[src/rtl/fp_sign_align_pipe.sv]
// Sign / effective-operation stage of the FP add/sub datapath.
// Resolves eop, result sign, operand swap and exponent difference, then carries them through a LATENCY-deep valid/ready pipeline.
module fp_sign_align_pipe #(
  parameter int EXP_W   = 8,
  parameter int MAN_W   = 23,
  parameter int LATENCY = 2
) (
  input  logic                   clk,
  input  logic                   reset,
  input  logic                   flush,
  input  logic                   in_valid,
  output logic                   in_ready,
  input  logic                   op,
  input  logic [1:0]             rm,
  input  logic [EXP_W+MAN_W:0]   a,
  input  logic [EXP_W+MAN_W:0]   b,
  output logic                   out_valid,
  input  logic                   out_ready,
  output logic                   eop,
  output logic                   sign,
  output logic                   swap,
  output logic [EXP_W-1:0]       exp_diff,
  output logic                   zero_res
);

  localparam int W = 1 + EXP_W + MAN_W;

  typedef struct packed {
    logic             eop;
    logic             sign;
    logic             swap;
    logic [EXP_W-1:0] exp_diff;
    logic             zero_res;
  } pl_t;

  logic                   a_s, b_s, sbe, a_gt, b_gt, in_fire;
  logic [EXP_W+MAN_W-1:0] mag_a, mag_b;
  logic [EXP_W-1:0]       exp_a, exp_b;
  pl_t                    in_pl;

  assign a_s   = a[W-1];
  assign b_s   = b[W-1];
  assign mag_a = a[W-2:0];
  assign mag_b = b[W-2:0];
  assign exp_a = a[W-2 -: EXP_W];
  assign exp_b = b[W-2 -: EXP_W];
  assign a_gt  = mag_a > mag_b;
  assign b_gt  = mag_b > mag_a;

  always_comb begin
    in_pl          = '0;
    sbe            = b_s ^ op;
    in_pl.eop      = a_s ^ sbe;
    in_pl.swap     = b_gt;
    in_pl.exp_diff = b_gt ? (exp_b - exp_a) : (exp_a - exp_b);
    in_pl.zero_res = in_pl.eop & ~a_gt & ~b_gt;
    if (!in_pl.eop || a_gt) in_pl.sign = a_s;
    else if (b_gt)          in_pl.sign = sbe;
    else                    in_pl.sign = (rm == 2'b10);  // exact zero: -0 only when rounding down
  end

  logic [LATENCY-1:0] v_q, v_d, rdy, src_v;
  pl_t                pl_q   [LATENCY];
  pl_t                pl_d   [LATENCY];
  pl_t                src_pl [LATENCY];

  // A stage can load when it is empty or anything downstream can drain,
  // so rdy folds from the output end back toward the input.
  always_comb begin
    logic r;
    r   = out_ready;
    rdy = '0;
    for (int k = LATENCY-1; k >= 0; k--) begin
      r      = r | ~v_q[k];
      rdy[k] = r;
    end
  end

  assign in_ready = rdy[0] & ~flush;
  assign in_fire  = in_valid & in_ready;

  for (genvar k = 0; k < LATENCY; k++) begin : g_src
    if (k == 0) begin : g_head
      assign src_v[k]  = in_fire;
      assign src_pl[k] = in_pl;
    end else begin : g_body
      assign src_v[k]  = v_q[k-1];
      assign src_pl[k] = pl_q[k-1];
    end
  end

  always_comb begin
    v_d = v_q;
    for (int k = 0; k < LATENCY; k++) begin
      pl_d[k] = pl_q[k];
      if (rdy[k])            v_d[k]  = src_v[k];
      if (rdy[k] & src_v[k]) pl_d[k] = src_pl[k];
    end
    if (flush) v_d = '0;
  end

  always_ff @(posedge clk or posedge reset) begin
    if (reset) begin
      v_q <= '0;
      for (int k = 0; k < LATENCY; k++) pl_q[k] <= '0;
    end else begin
      v_q  <= v_d;
      pl_q <= pl_d;
    end
  end

  assign out_valid = v_q[LATENCY-1];
  assign {eop, sign, swap, exp_diff, zero_res} = pl_q[LATENCY-1];

endmodule
[config.mk]
export PLATFORM = asap7
export DESIGN_NAME = fp_sign_align_pipe
export DESIGN_NICKNAME = d
export VERILOG_FILES = /design/src/rtl/fp_sign_align_pipe.sv
export SDC_FILE = /design/constraint.sdc
export NUM_CORES = 1
export LEC_CHECK = 0
export BUFFER_PORTS_ARGS = -buffer_cell BUFx2_ASAP7_75t_R
export CORE_MARGIN = 1.2
export CORE_UTILIZATION = 39
export CORNER = BC
export DETAILED_ROUTE_END_ITERATION = 10
export HOLD_SLACK_MARGIN = 10.0
export PLACE_DENSITY = 0.64
export SYNTH_ARGS = -nofsm -noshare
export SYNTH_HDL_FRONTEND = slang
export SYNTH_SLANG_ARGS = --single-unit
[constraint.sdc]
# times in ps, capacitances in fF
create_clock -name clk -period 420 [get_ports clk]
set_clock_uncertainty 15 [all_clocks]
set_input_delay 21 -clock clk [delete_from_list [all_inputs] [get_ports clk]]
set_output_delay 21 -clock clk [all_outputs]
set_load 0.5 [all_outputs]
# Word level (Yosys, flattened, before mapping)
# Cells that the tools add are included.
[totals]
regBits = 26
inputBits = 72
out_inout_bits = 14
wordCells = 42
[classes]
add_sub_neg = 2
n_lt_le_gt_ge = 2
n_eq_ne = 1
muxes = 6
n_bitwise = 15
reduce_logical = 4
[op_table]
columns = ["cell", "count"]
rows = [
  ["31-bit > comparator", 2],
  ["8-bit subtractor", 2],
  ["8-bit 2-to-1 mux", 1],
  ["1-bit AND", 6],
  ["1-bit NOT", 5],
  ["1-bit 2-to-1 mux", 4],
  ["2-bit nonzero test", 2],
  ["2-bit equality test (second input constant)", 1],
  ["2-bit 2-to-1 mux", 1],
  ["1-bit OR", 2],
  ["1-bit XOR", 2],
  ["1-bit logical NOT", 1],
  ["1-bit logical OR", 1],
]

# Longest topological paths before layout
# Gate-level depths: netlist (run 1).
[depth]
ltp_word = 7
mapped_depth = 10
ltp_nobuf = 9

# Worst setup path before layout (run 1)
# Ideal clock, no wire load.
[synth_path]
path_kind = "input-to-reg"
from = "in a[13]"
to = "reg pl_q[14] (netlist bit)"
setup_time_ps = 14.9
t_arrival_ps = 216.1
path_slack_ps = 174.0
stages = 10
path_buffers = 1
path_cell_list = "XNOR2x2 > OA211x2 > AND4x1 > AND3x1 > OA211x2 > OA21x2 > OAI21x1 > BUFx6f > AO21x1 > AND4x1"
[synth_between]
elab_chain_cells = 2
[synth_lines]
columns = ["element", "line_no", "source"]
rows = [
  ["from (decl)", "15", "input logic [EXP_W+MAN_W:0] a,"],
  ["31-bit > comparator", "48", "assign b_gt = mag_b > mag_a;"],
  ["8-bit 2-to-1 mux", "55", "in_pl.exp_diff = b_gt ? (exp_b - exp_a) : (exp_a - exp_b);"],
  ["to (signal assigned)", "108", "pl_q <= pl_d;"],
  ["to (decl)", "63", "pl_t pl_q [LATENCY];"],
]
# No other way between the ends.
# A chain may end at the register's enable or synchronous reset.

# Worst setup path in the final report (run 1)
[layout_path]
from = "reg v_q[0]"
to = "reg pl_q[22] (netlist bit)"
[layout_between]
elab_chain_cells = 5
[layout_lines]
columns = ["element", "line_no", "source"]
rows = [
  ["from (decl)", "62", "logic [LATENCY-1:0] v_q, v_d, rdy, src_v;"],
  ["from (signal assigned)", "107", "v_q <= v_d;"],
  ["1-bit NOT *", "74", "r = r | ~v_q[k];"],
  ["1-bit OR *", "74", ""],
  ["1-bit AND", "79", "assign in_ready = rdy[0] & ~flush;"],
  ["1-bit AND", "80", "assign in_fire = in_valid & in_ready;"],
  ["1-bit AND *", "97", "if (rdy[k] & src_v[k]) pl_d[k] = src_pl[k];"],
]
# Mark *: on every way between the ends. The rest lies on a longest branch, timed or not.

==> key figures, run 1 <==
Final layout
  • Share of cells above drive strength 1: 48.84%
  • Synth-to-Final Area Change: 25.77%
  • # diodes: 0
  • Fillers: 541
  • NumNets Final: 505
  • Layout Utilization: 51.13%

Die
  • FP Rows: 35
  • Core ar.: 91.85 um^2
  • Die Y-Extent: 12.18 um
  • Die Span X: 12.18 um
  • Initial Utilization: 40.65%
  • Num ports: 86
  • Die area: 148.5 um^2

Timing
  • Crit path time final: 271.8 ps
  • Final Hold Fails: 0
  • Worst-Margin Slew: 152.6 ps
  • Tcrit/Tclk final: 64.73%
  • Worst setup margin: 148.2 ps
  • Max transition margin: 52.32%
  • RSZ-0062 raised after global routing: no
  • Setup Total Neg Slack: 0 ps
  • Fmax: 3.679 GHz
  • Hold_ws: 10.16 ps
  • Final setup viols: 0
  • Max Transition Viols Final: 0

Pwr
  • Power share of the combinational group: 49.1%
  • Switching Fraction: 33.59%
  • Clock network power share: 12.8%
  • Maximum vdd drop: 3.227 mV
  • Leakage: 27.60 nW
  • P_sw: 0.0001039 W
  • Seq pwr share: 38.1%
  • Internal: 0.0002054 W
  • Pwr/cell area: 6587 nW/um^2

Critical path
  • Worst EP arrival: 282 ps
  • CP Max Fanout: 24
  • Critical Path RT: 430 ps
  • Buffer and inverter count on the worst path: 1
  • Worst setup path class: register to register
  • Worst-path cell with the longest stage delay: DFFASRHQNx1
  • CP endpoint kind: register
  • CP top delay family: simple AND/OR/NAND/NOR gates
  • CP max stage delay: 61 ps
  • Worst-path cell chain: OR3x1, AND2x2, NAND2x1, NOR2x1, AO22x1, AOI21x1, BUFx2
  • Startpoint types: register

Route
  • Vias per inst: 5.839
  • Wire per inst: 1.410 um
  • First-pass DRT Iterations: 3
  • Via Count: 2931
  • Detail Route Antenna Nets: 0
  • Number of remaining DRC errors: 0
  • Final wirelength: 708 um
  • Number of DRC markers in iteration 0: 70

Synthesis
  • Synth top area share: 26.40%
  • Cell with the most instances after synthesis: INVx1
  • Syn Std Cell Area: 37.34 um^2
  • Post-synthesis cell type count: 32
  • Yosys reg bits: 26
  • Synth top area cells: DFFASRHQNx1, XNOR2x2, INVx1
  • Largest area contributor in the netlist: DFFASRHQNx1
  • Seq/Total Area, Yosys: 26.40%
  • Async S/R FF share, synth: 100.0%
  • Synth warn: 1
  • Avg Inst Size Synth: 0.1178 um^2
  • Synth top cells by count: INVx1, DFFASRHQNx1, XNOR2x2
  • Synth Instances: 317
  • Primary FF master, synth: DFFASRHQNx1

Global routing
  • Wire length of the first global-routing pass: 1174 um
  • Vias in the first global route: 2879
  • Grt total ovfl: 0
  • GRT Resource Usage Total: 5.811%
  • Largest net degree at the start of global routing: 27

Flow run
  • Max-Cap Viols: 0

Hold path
  • Hold Path Class: input port to register

Clock network
  • CTS max path bufs: 2
  • Setup bufs post-CTS: 0
  • CTS tree: done
  • # H-tree levels: 1
  • Clk pin slew, worst setup/hold paths: 33 ps
  • CTS root buffer: BUFx2
  • Clock sink total: 26
  • Latest clock arrival within the worst-skew pair: 38 ps
  • CTS Buf Count: 3

Placed design
  • Worst slack at placement: 128.5 ps
  • DP HPWL: 613.5 um
  • GP Congestion: 0.5320
  • IO buf count: 85

Status
  • Status: finished, final reports clean
final cells by class:
type / count / area [um^2] / share of cell area [%]
Clock inverter: 1 / 0.07290 / 0.1552
Sequential cell: 26 / 9.856 / 20.99
Clock buffer: 3 / 0.2187 / 0.4657
Timing Repair Buffer: 101 / 7.363 / 15.68
Tie cell: 26 / 1.137 / 2.422
Tap cell: 70 / 2.041 / 4.346
Multi-Input combinational cell: 210 / 23.42 / 49.86
Inverter: 65 / 2.858 / 6.085
power groups by stage:
stage | sequential [W] | clock, W | combinational (W)
final | 0.000118 | 0.0000395 | 0.000152
after CTS | 0.000118 | 0.0000405 | 0.000153
after global placement | 0.000120 | 0 | 0.000148
after floorplan | 0.000120 | 0 | 0.000118
after global routing | 0.000119 | 0.0000430 | 0.000161
after detailed placement | 0.000121 | 0 | 0.000149
what timing repair did:
item / 4_1_cts / 5_1_grt
hold buffers: 16 / 0
hold endpoints to repair: 32 / 0
resized for setup: 0 / 0
metal layers:
layer	up-vias	GRT usage, %	part of all wire [%]	wire, um
M3	141	10.50	42	298
M6	0	0	0	0
M1	1246	-	-	-
M7	-	0	0	0
M4	44	2.741	10	74
M5	0	3.236	8.6	61
M2	1500	12.29	39	273
state kept, by name, summed over array words and instances (netlist names):
signal / cells
zero_res: 1
exp_diff: 8
swap: 1
sign: 1
pl_q: 12
eop: 1
v_q: 2
path summary, 6_finish.rpt:
| path | start | to | slack (ps) | depth (start not counted) |
|---|---|---|---|---|
| min reg2reg | pl_q[12] | pl_q[12] | 26 | 1 |
| max | v_q[0] | pl_q[22] | 148 | 7 |
| max reg2reg | v_q[0] | pl_q[22] | 148 | 7 |
| min in group asynchronous | reset | pl_q[23] | 13 | 3 |
| max in group asynchronous | reset | pl_q[12] | 350 | 3 |
| min | a[31] | pl_q[23] | 10 | 4 |
stage by stage:
step	instance area, um^2	total power, W	instances
2_1_floorplan	38.43	0.0002375	342
3_3_place_gp	45.50	0.0002688	482
3_5_place_dp	45.50	0.0002699	482
4_1_cts	46.96	0.0003118	502
5_1_grt	46.96	0.0003228	502
6_report	46.96	0.0003093	502
layout by cell type, fill, tap and decap left out, drive strengths merged, types with 10 or more instances in the layout:
cell and n:
AND3 10, XNOR2 23, INV 66, AO21 17, BUF 104, NAND2 21
OA21 21, OR3 15, DFFASRHQN 26, TIEHI 26, OA211 14, AND2 20
MAJ 18
cell families (layout without fill, tap and decap cells):
logic type,count (synthesis),count (layout),share of synthesized area (%)
xor gates and xnor gates,25,25,10.78
buffers and inverters,80,170,10.78
AOI/OAI and AO/OA,71,71,20.85
and+or+nand+nor,96,96,24.76
DFF,26,26,26.40
other,1,26,0.1171
adders and majority gates,18,18,6.326
worst register-to-register path: cells and delay by family (launching register included):
family          cells  stage delay [ps]
compound gates      2               34
buf+inv             1               14
flops               1               61
simple gates        4              135
(Power assumes the default switching activity.)
==> inputs of run 2 (changes only) <==
Settings changed: ABC_AREA from default to 1, PLACE_DENSITY 0.64 to 0.62.
Clock period 420 ps to 280 ps, I/O delays scaled along.
==> key figures, run 2 <==
Synthesis
  • Post-synthesis cell type count: 32 (unchanged)
  • Synth top area share: 19.89% (-6.5 points)
  • Avg Inst Size Synth: 0.1106 um^2 (-6.1%)
  • Seq/Total Area, Yosys: 19.89% (-6.5 points)
  • Largest area contributor in the netlist: DFFASRHQNx1
  • Synth warn: 1 (unchanged)
  • Syn Std Cell Area: 49.56 um^2 (+33%)
  • Cell with the most instances after synthesis: INVx1
  • Synth Instances: 448 (+41%)
  • Synth top area cells: DFFASRHQNx1, NAND2x1, NOR2x1
  • Async S/R FF share, synth: 100.0% (unchanged)
  • Yosys reg bits: 26 (unchanged)
  • Primary FF master, synth: DFFASRHQNx1
  • Synth top cells by count: INVx1, NAND2x1, NOR2x1

Critical path
  • CP max stage delay: 22 ps (-39 ps)
  • Worst-path cell with the longest stage delay: BUFx3
  • Worst setup path class: input port to register
  • Startpoint types: input port
  • CP Max Fanout: 5 (-79%)
  • Critical Path RT: 293 ps (-137 ps)
  • Worst-path cell chain: BUFx2, BUFx2, BUFx2, NAND2x1, BUFx2, NAND2x1, NOR2x1, NAND2x1, NOR2x2, NAND2x2, AOI21x1, OAI21x1, BUFx3, AND3x1, BUFx2, OAI21x1, BUFx2, AOI21x1, BUFx2
  • CP endpoint kind: register
  • Cell mode on critical path: BUFx2
  • Worst EP arrival: 268 ps (-14 ps)

Route
  • Vias per inst: 5.405 (-7.4%)
  • Wire per inst: 1.321 um (-6.3%)
  • Number of remaining DRC errors: 0 (unchanged)
  • M4 WL: 80 um (+8.1%)
  • Number of DRC markers in iteration 0: 26 (-63%)
  • First-pass DRT Iterations: 4 (+1)
  • Detail Route Antenna Nets: 0 (unchanged)
  • M3 Routed Length: 448 um (+50%)
  • Final wirelength: 893 um (+26%)
  • Via Count: 3654 (+25%)
  • Routed length on M2: 318 um (+16%)

Clock network
  • Clk pin slew, worst setup/hold paths: 19 ps (-14 ps)
  • Post-cts sizing count: 0 (unchanged)
  • CTS root buffer: BUFx4
  • Setup bufs post-CTS: 0 (unchanged)
  • Latest clock arrival within the worst-skew pair: 40 ps (+3 ps)
  • CTS tree: done
  • Hold-fix buffers at CTS: 45 (+29)
  • Clock sink total: 26 (unchanged)
  • # H-tree levels: 1 (unchanged)
  • CTS max path bufs: 2 (unchanged)
  • CTS Buf Count: 3 (unchanged)

Die
  • Initial Utilization: 40.05% (-0.60 points)
  • Num ports: 86 (unchanged)
  • Die Span X: 13.67 um (+12%)
  • Core ar.: 123.7 um^2 (+35%)
  • Die area: 186.9 um^2 (+26%)
  • Die Y-Extent: 13.67 um (+12%)
  • FP Rows: 41 (+17%)

Pwr
  • P_sw: 0.0002287 W (+120%)
  • Internal: 0.0003354 W (+63%)
  • Power share of the combinational group: 59.1% (+10 points)
  • Clock network power share: 11.7% (-1.1 points)
  • Seq pwr share: 29.2% (-8.9 points)
  • Maximum vdd drop: 6.477 mV (+100%)
  • Pwr/cell area: 9138 nW/um^2 (+39%)
  • Leakage: 34.94 nW (+27%)
  • Switching Fraction: 40.54% (+6.9 points)
  • Total power: 0.0005641 W (+82%)

Flow run
  • Max-Cap Viols: 0 (unchanged)

Final layout
  • Largest register by flop count: pl_q
  • NumNets Final: 668 (+32%)
  • Finished Layout Cells: 676 (+35%)
  • Register cell area after layout: 9.856 um^2 (unchanged)
  • Most frequent cells in the layout: BUFx2, INVx1, NAND2x1, NOR2x1, AOI21x1
  • Synth-to-Final Area Change: 24.57%
  • Multi-input gate area: 34.15 um^2 (+46%)
  • Share of cells above drive strength 1: 37.71% (-11 points)
  • Fillers: 717 (+33%)
  • # diodes: 0 (unchanged)
  • Max reg flops: 12 (unchanged)
  • Most common cell after layout, fill and taps aside: BUFx2

Timing
  • Setup Total Neg Slack: 0 ps (unchanged)
  • Final setup viols: 0 (unchanged)
  • Tcrit/Tclk final: 90.99%
  • Final Hold Fails: 0 (unchanged)
  • Worst-Margin Slew: 158.2 ps (+5.661 ps)
  • Fmax: 3.925 GHz
  • RSZ-0062 raised after global routing: no
  • Crit path time final: 254.8 ps
  • Hold_ws: 6.842 ps (-3.318 ps)
  • Max transition margin: 50.55% (-1.8 points)
  • Max Transition Viols Final: 0 (unchanged)
  • Worst setup margin: 25.22 ps (-122.9 ps)

Status
  • Status: finished, final reports clean

Placed design
  • DP HPWL: 805.1 um (+31%)
  • Worst slack at placement: 24.24 ps (-104.2 ps)
  • GP Congestion: 0.5520 (+3.8%)
  • IO buf count: 85 (unchanged)
  • Placed Cells: 628 (+30%)

Global routing
  • Grt total ovfl: 0 (unchanged)
  • Largest net degree at the start of global routing: 27 (unchanged)
  • Wire length of the first global-routing pass: 1553 um (+32%)
  • GRT Resource Usage Total: 6.187% (+0.38 points)
  • Vias in the first global route: 3789 (+32%)

Hold path
  • Hold Path Class: input port to async pin
## run 2: metrics by stage
step                      util, %  cell area, um^2
after floorplan                 -            50.65
after global placement      46.99            58.15
after detailed placement    46.99            58.15
after CTS                   49.89            61.73
after global routing        49.89            61.73
final                       49.89            61.73
## run 2: path summary, 6_finish.rpt
check                         start       end  slack (ps)  depth (start not counted)
max reg2reg                  v_q[1]  pl_q[14]          68                          7
max                           a[23]  pl_q[22]          25                         19
max in group asynchronous     reset  pl_q[22]         218                          3
min in group clk              b[27]  pl_q[17]          15                          6
min                           reset    v_q[1]           7                          3
min reg2reg                pl_q[20]  pl_q[20]          24                          1
## run 2: logic make-up after synthesis
logic type / after synthesis / share of synthesized area [%]
simple gates: 175 / 33.86
buf+inv: 108 / 11.12
compound gates: 97 / 21.74
xor+xnor: 40 / 13.03
flops: 26 / 19.89
fa+ha+maj: 1 / 0.2648
other cells: 1 / 0.08826
## run 2: cell type report
type | count | area share (%)
clock buffer | 3 | 0.4960
inverter | 94 | 6.873
multi-input combinational | 313 | 55.31
sequential | 26 | 15.97
tap | 82 | 3.873
tie | 26 | 1.842
timing repair buffer | 132 | 15.64
## run 2: critical path: cells and delay by family
family                 cells  cell delay [ps]
AO/OA/AOI/OAI              4               41
buffers and inverters      8              116
AND/OR/NAND/NOR            7               94
## run 2: metal layers
| layer | global-route usage (%) | share of wire, % | vias to the layer above |
|---|---|---|---|
| M1 | - | - | 1607 |
| M6 | 0 | 0 | 0 |
| M5 | 1.970 | 5.2 | 0 |
| M4 | 2.425 | 9.0 | 40 |
| M2 | 12.06 | 36 | 1875 |
| M7 | 0 | 0 | - |
| M3 | 13.58 | 50 | 132 |
## run 2: power by group through the flow
stage          Sequential (W)  Combinational, W  Clock (W)
2_1_floorplan        0.000167          0.000255          0
4_1_cts              0.000165          0.000336  0.0000669
3_5_place_dp         0.000169          0.000311          0
6_report             0.000165          0.000333  0.0000662
5_1_grt              0.000166          0.000352  0.0000716
3_3_place_gp         0.000168          0.000309          0
==> inputs of run 3 (changes only) <==
Settings changed: CORE_ASPECT_RATIO from default to 1.4.
==> key figures, run 3 (synthesis gave the netlist of run 2 again) <==
Route
  • Final wirelength: 884 um (-1.0%)
  • Vias per inst: 5.227 (-3.3%)
  • Wire per inst: 1.277 um (-3.3%)
  • M3 Routed Length: 490 um (+9.4%)
  • Via Count: 3617 (-1.0%)
  • Number of DRC markers in iteration 0: 33 (+27%)
  • Routed length on M2: 263 um (-17%)
  • First-pass DRT Iterations: 3 (-1)
  • Detail Route Antenna Nets: 0 (unchanged)
  • M4 WL: 70 um (-13%)
  • Number of remaining DRC errors: 0 (unchanged)

Global routing
  • Largest net degree at the start of global routing: 27 (unchanged)
  • M3 Usage GRT: 14.32% (+0.74 points)
  • M2 Track Usage GR: 10.28% (-1.8 points)
  • Vias in the first global route: 3816 (+0.71%)
  • GR M4 Demand/Resource: 2.000% (-0.42 points)
  • Wire length of the first global-routing pass: 1537 um (-1.0%)
  • Grt total ovfl: 0 (unchanged)
  • Global route hottest layer: M3
  • GRT Resource Usage Total: 6.064% (-0.12 points)

Clock network
  • # H-tree levels: 1 (unchanged)
  • CTS Buf Count: 3 (unchanged)
  • Setup bufs post-CTS: 0 (unchanged)
  • CTS tree: done
  • CTS root buffer: BUFx4
  • Clk pin slew, worst setup/hold paths: 20 ps (about the same)
  • Latest clock arrival within the worst-skew pair: 40 ps (about the same)
  • CTS max path bufs: 2 (unchanged)
  • Clock sink total: 26 (unchanged)

Final layout
  • Most common cell after layout, fill and taps aside: BUFx2
  • Most frequent cells in the layout: BUFx2, INVx1, NAND2x1, NOR2x1, AOI21x1
  • Register cell area after layout: 9.856 um^2 (unchanged)
  • Multi-input gate area: 34.15 um^2 (unchanged)
  • Largest register by flop count: pl_q
  • Synth-to-Final Area Change: 25.92%
  • Layout Utilization: 50.95% (+1.1 points)
  • NumNets Final: 669 (+0.15%)
  • Share of cells above drive strength 1: 37.92% (+0.21 points)
  • # diodes: 0 (unchanged)
  • Fillers: 722 (+0.70%)
  • Max reg flops: 12 (unchanged)

Timing
  • Worst-Margin Slew: 154.4 ps (-3.863 ps)
  • Setup Total Neg Slack: 0 ps (unchanged)
  • Hold_ws: 10.36 ps (+3.520 ps)
  • Worst setup margin: 8.696 ps (-16.52 ps)
  • Fmax: 3.686 GHz (-6.1%)
  • Max Transition Viols Final: 0 (unchanged)
  • Max transition margin: 51.76% (+1.2 points)
  • Tcrit/Tclk final: 96.89% (+5.9 points)
  • Final Hold Fails: 0 (unchanged)
  • Final setup viols: 0 (unchanged)
  • Crit path time final: 271.3 ps (+16.52 ps)
  • RSZ-0062 raised after global routing: no

Critical path
  • Worst setup path class: input port to register
  • CP endpoint kind: register
  • Startpoint types: input port
  • R2R Setup Slk: 66 ps (-3 ps)
  • Worst EP arrival: 284 ps (+17 ps)
  • Critical Path RT: 293 ps (about the same)
  • CP Max Fanout: 15 (+10)

Die
  • Die Span X: 11.93 um (-13%)
  • FP Rows: 48 (+17%)
  • Initial Utilization: 40.46% (+0.41 points)
  • Die area: 187.7 um^2 (+0.42%)
  • Core ar.: 122.5 um^2 (-1.0%)
  • Die Y-Extent: 15.74 um (+15%)
  • Num ports: 86 (unchanged)

Pwr
  • Maximum vdd drop: 3.131 mV (-52%)
  • Pwr/cell area: 9300 nW/um^2 (+1.8%)
  • Leakage: 35.14 nW (+0.57%)

Placed design
  • GP Congestion: 0.5489 (-0.56%)
  • DP HPWL: 802.7 um (-0.30%)
  • IO buf count: 85 (unchanged)
  • Worst slack at placement: 25.73 ps (+1.484 ps)

Hold path
  • Hold Path Class: input port to register

Status
  • Status: finished, final reports clean

Flow run
  • Max-Cap Viols: 0 (unchanged)
## run 3: cell types whose count changed in the layout (fill, tap and decap cells not counted)
cell and change:
BUFx2 +2, BUFx3 -2, BUFx4f +1, BUFx8 +1
## run 3: worst paths after layout
| check | startpoint | to | cells past startpoint |
|---|---|---|---|
| setup / recovery | a[24] | pl_q[22] | 19 |
| hold / removal | b[23] | pl_q[13] | 5 |
| setup reg to reg | v_q[1] | pl_q[18] | 8 |
| hold reg to reg | pl_q[20] | pl_q[20] | 1 |
| max in group asynchronous | reset | pl_q[13] | 4 |
| min in group asynchronous | reset | v_q[0] | 4 |
## run 3: area by class of cell
cell class | count | area share, %
Timing Repair Buffer | 133 | 15.61
Clock buffer | 4 | 0.7710
Tie cell | 26 | 1.822
Sequential cell | 26 | 15.79
Multi-Input combinational cell | 313 | 54.72
Tap cell | 96 | 4.486
Inverter | 94 | 6.799
## run 3: power breakdown
| group | internal, W | total, W | switching [W] | leakage, nW |
|---|---|---|---|---|
| Combinational | 0.000157 | 0.000332 | 0.000175 | 31.7 |
| Sequential | 0.000151 | 0.000165 | 0.0000134 | 3.01 |
| Clock | 0.0000419 | 0.0000834 | 0.0000414 | 0.381 |
## run 3: stage by stage
step / instance area [um^2] / power, W / std cells
floorplan: 50.65 / 0.0004217 / 473
global placement: 58.47 / 0.0004760 / 641
detailed placement: 58.47 / 0.0004786 / 641
CTS: 62.37 / 0.0005840 / 692
global route: 62.40 / 0.0006044 / 692
finish: 62.40 / 0.0005804 / 692
## run 3: what timing repair did
action                                  4_1_cts  5_1_grt
hold buffers                                 47        0
endpoints found under the setup margin        0        1
resized for setup                             0        1
hold endpoints to repair                     40        0
## run 3: critical path, cell delays in order
cell	delay [ps]
BUFx2	11
BUFx2	14
BUFx2	14
XNOR2x1	17
BUFx2	19
INVx2	10
NOR2x1	11
NAND2x1	13
NOR2x2	13
NAND2x2	12
AOI21x1	9
OAI21x1	17
BUFx4f	27
AND3x1	22
BUFx2	14
OAI21x1	6
BUFx2	15
AOI21x1	8
BUFx2	14
## run 3: routing by layer
layer / part of all wire (%) / up-vias
M3: 55 / 135
M5: 6.7 / 0
M1: - / 1613
M4: 7.9 / 44
M2: 30 / 1825
M6: 0 / 0
M7: 0 / -
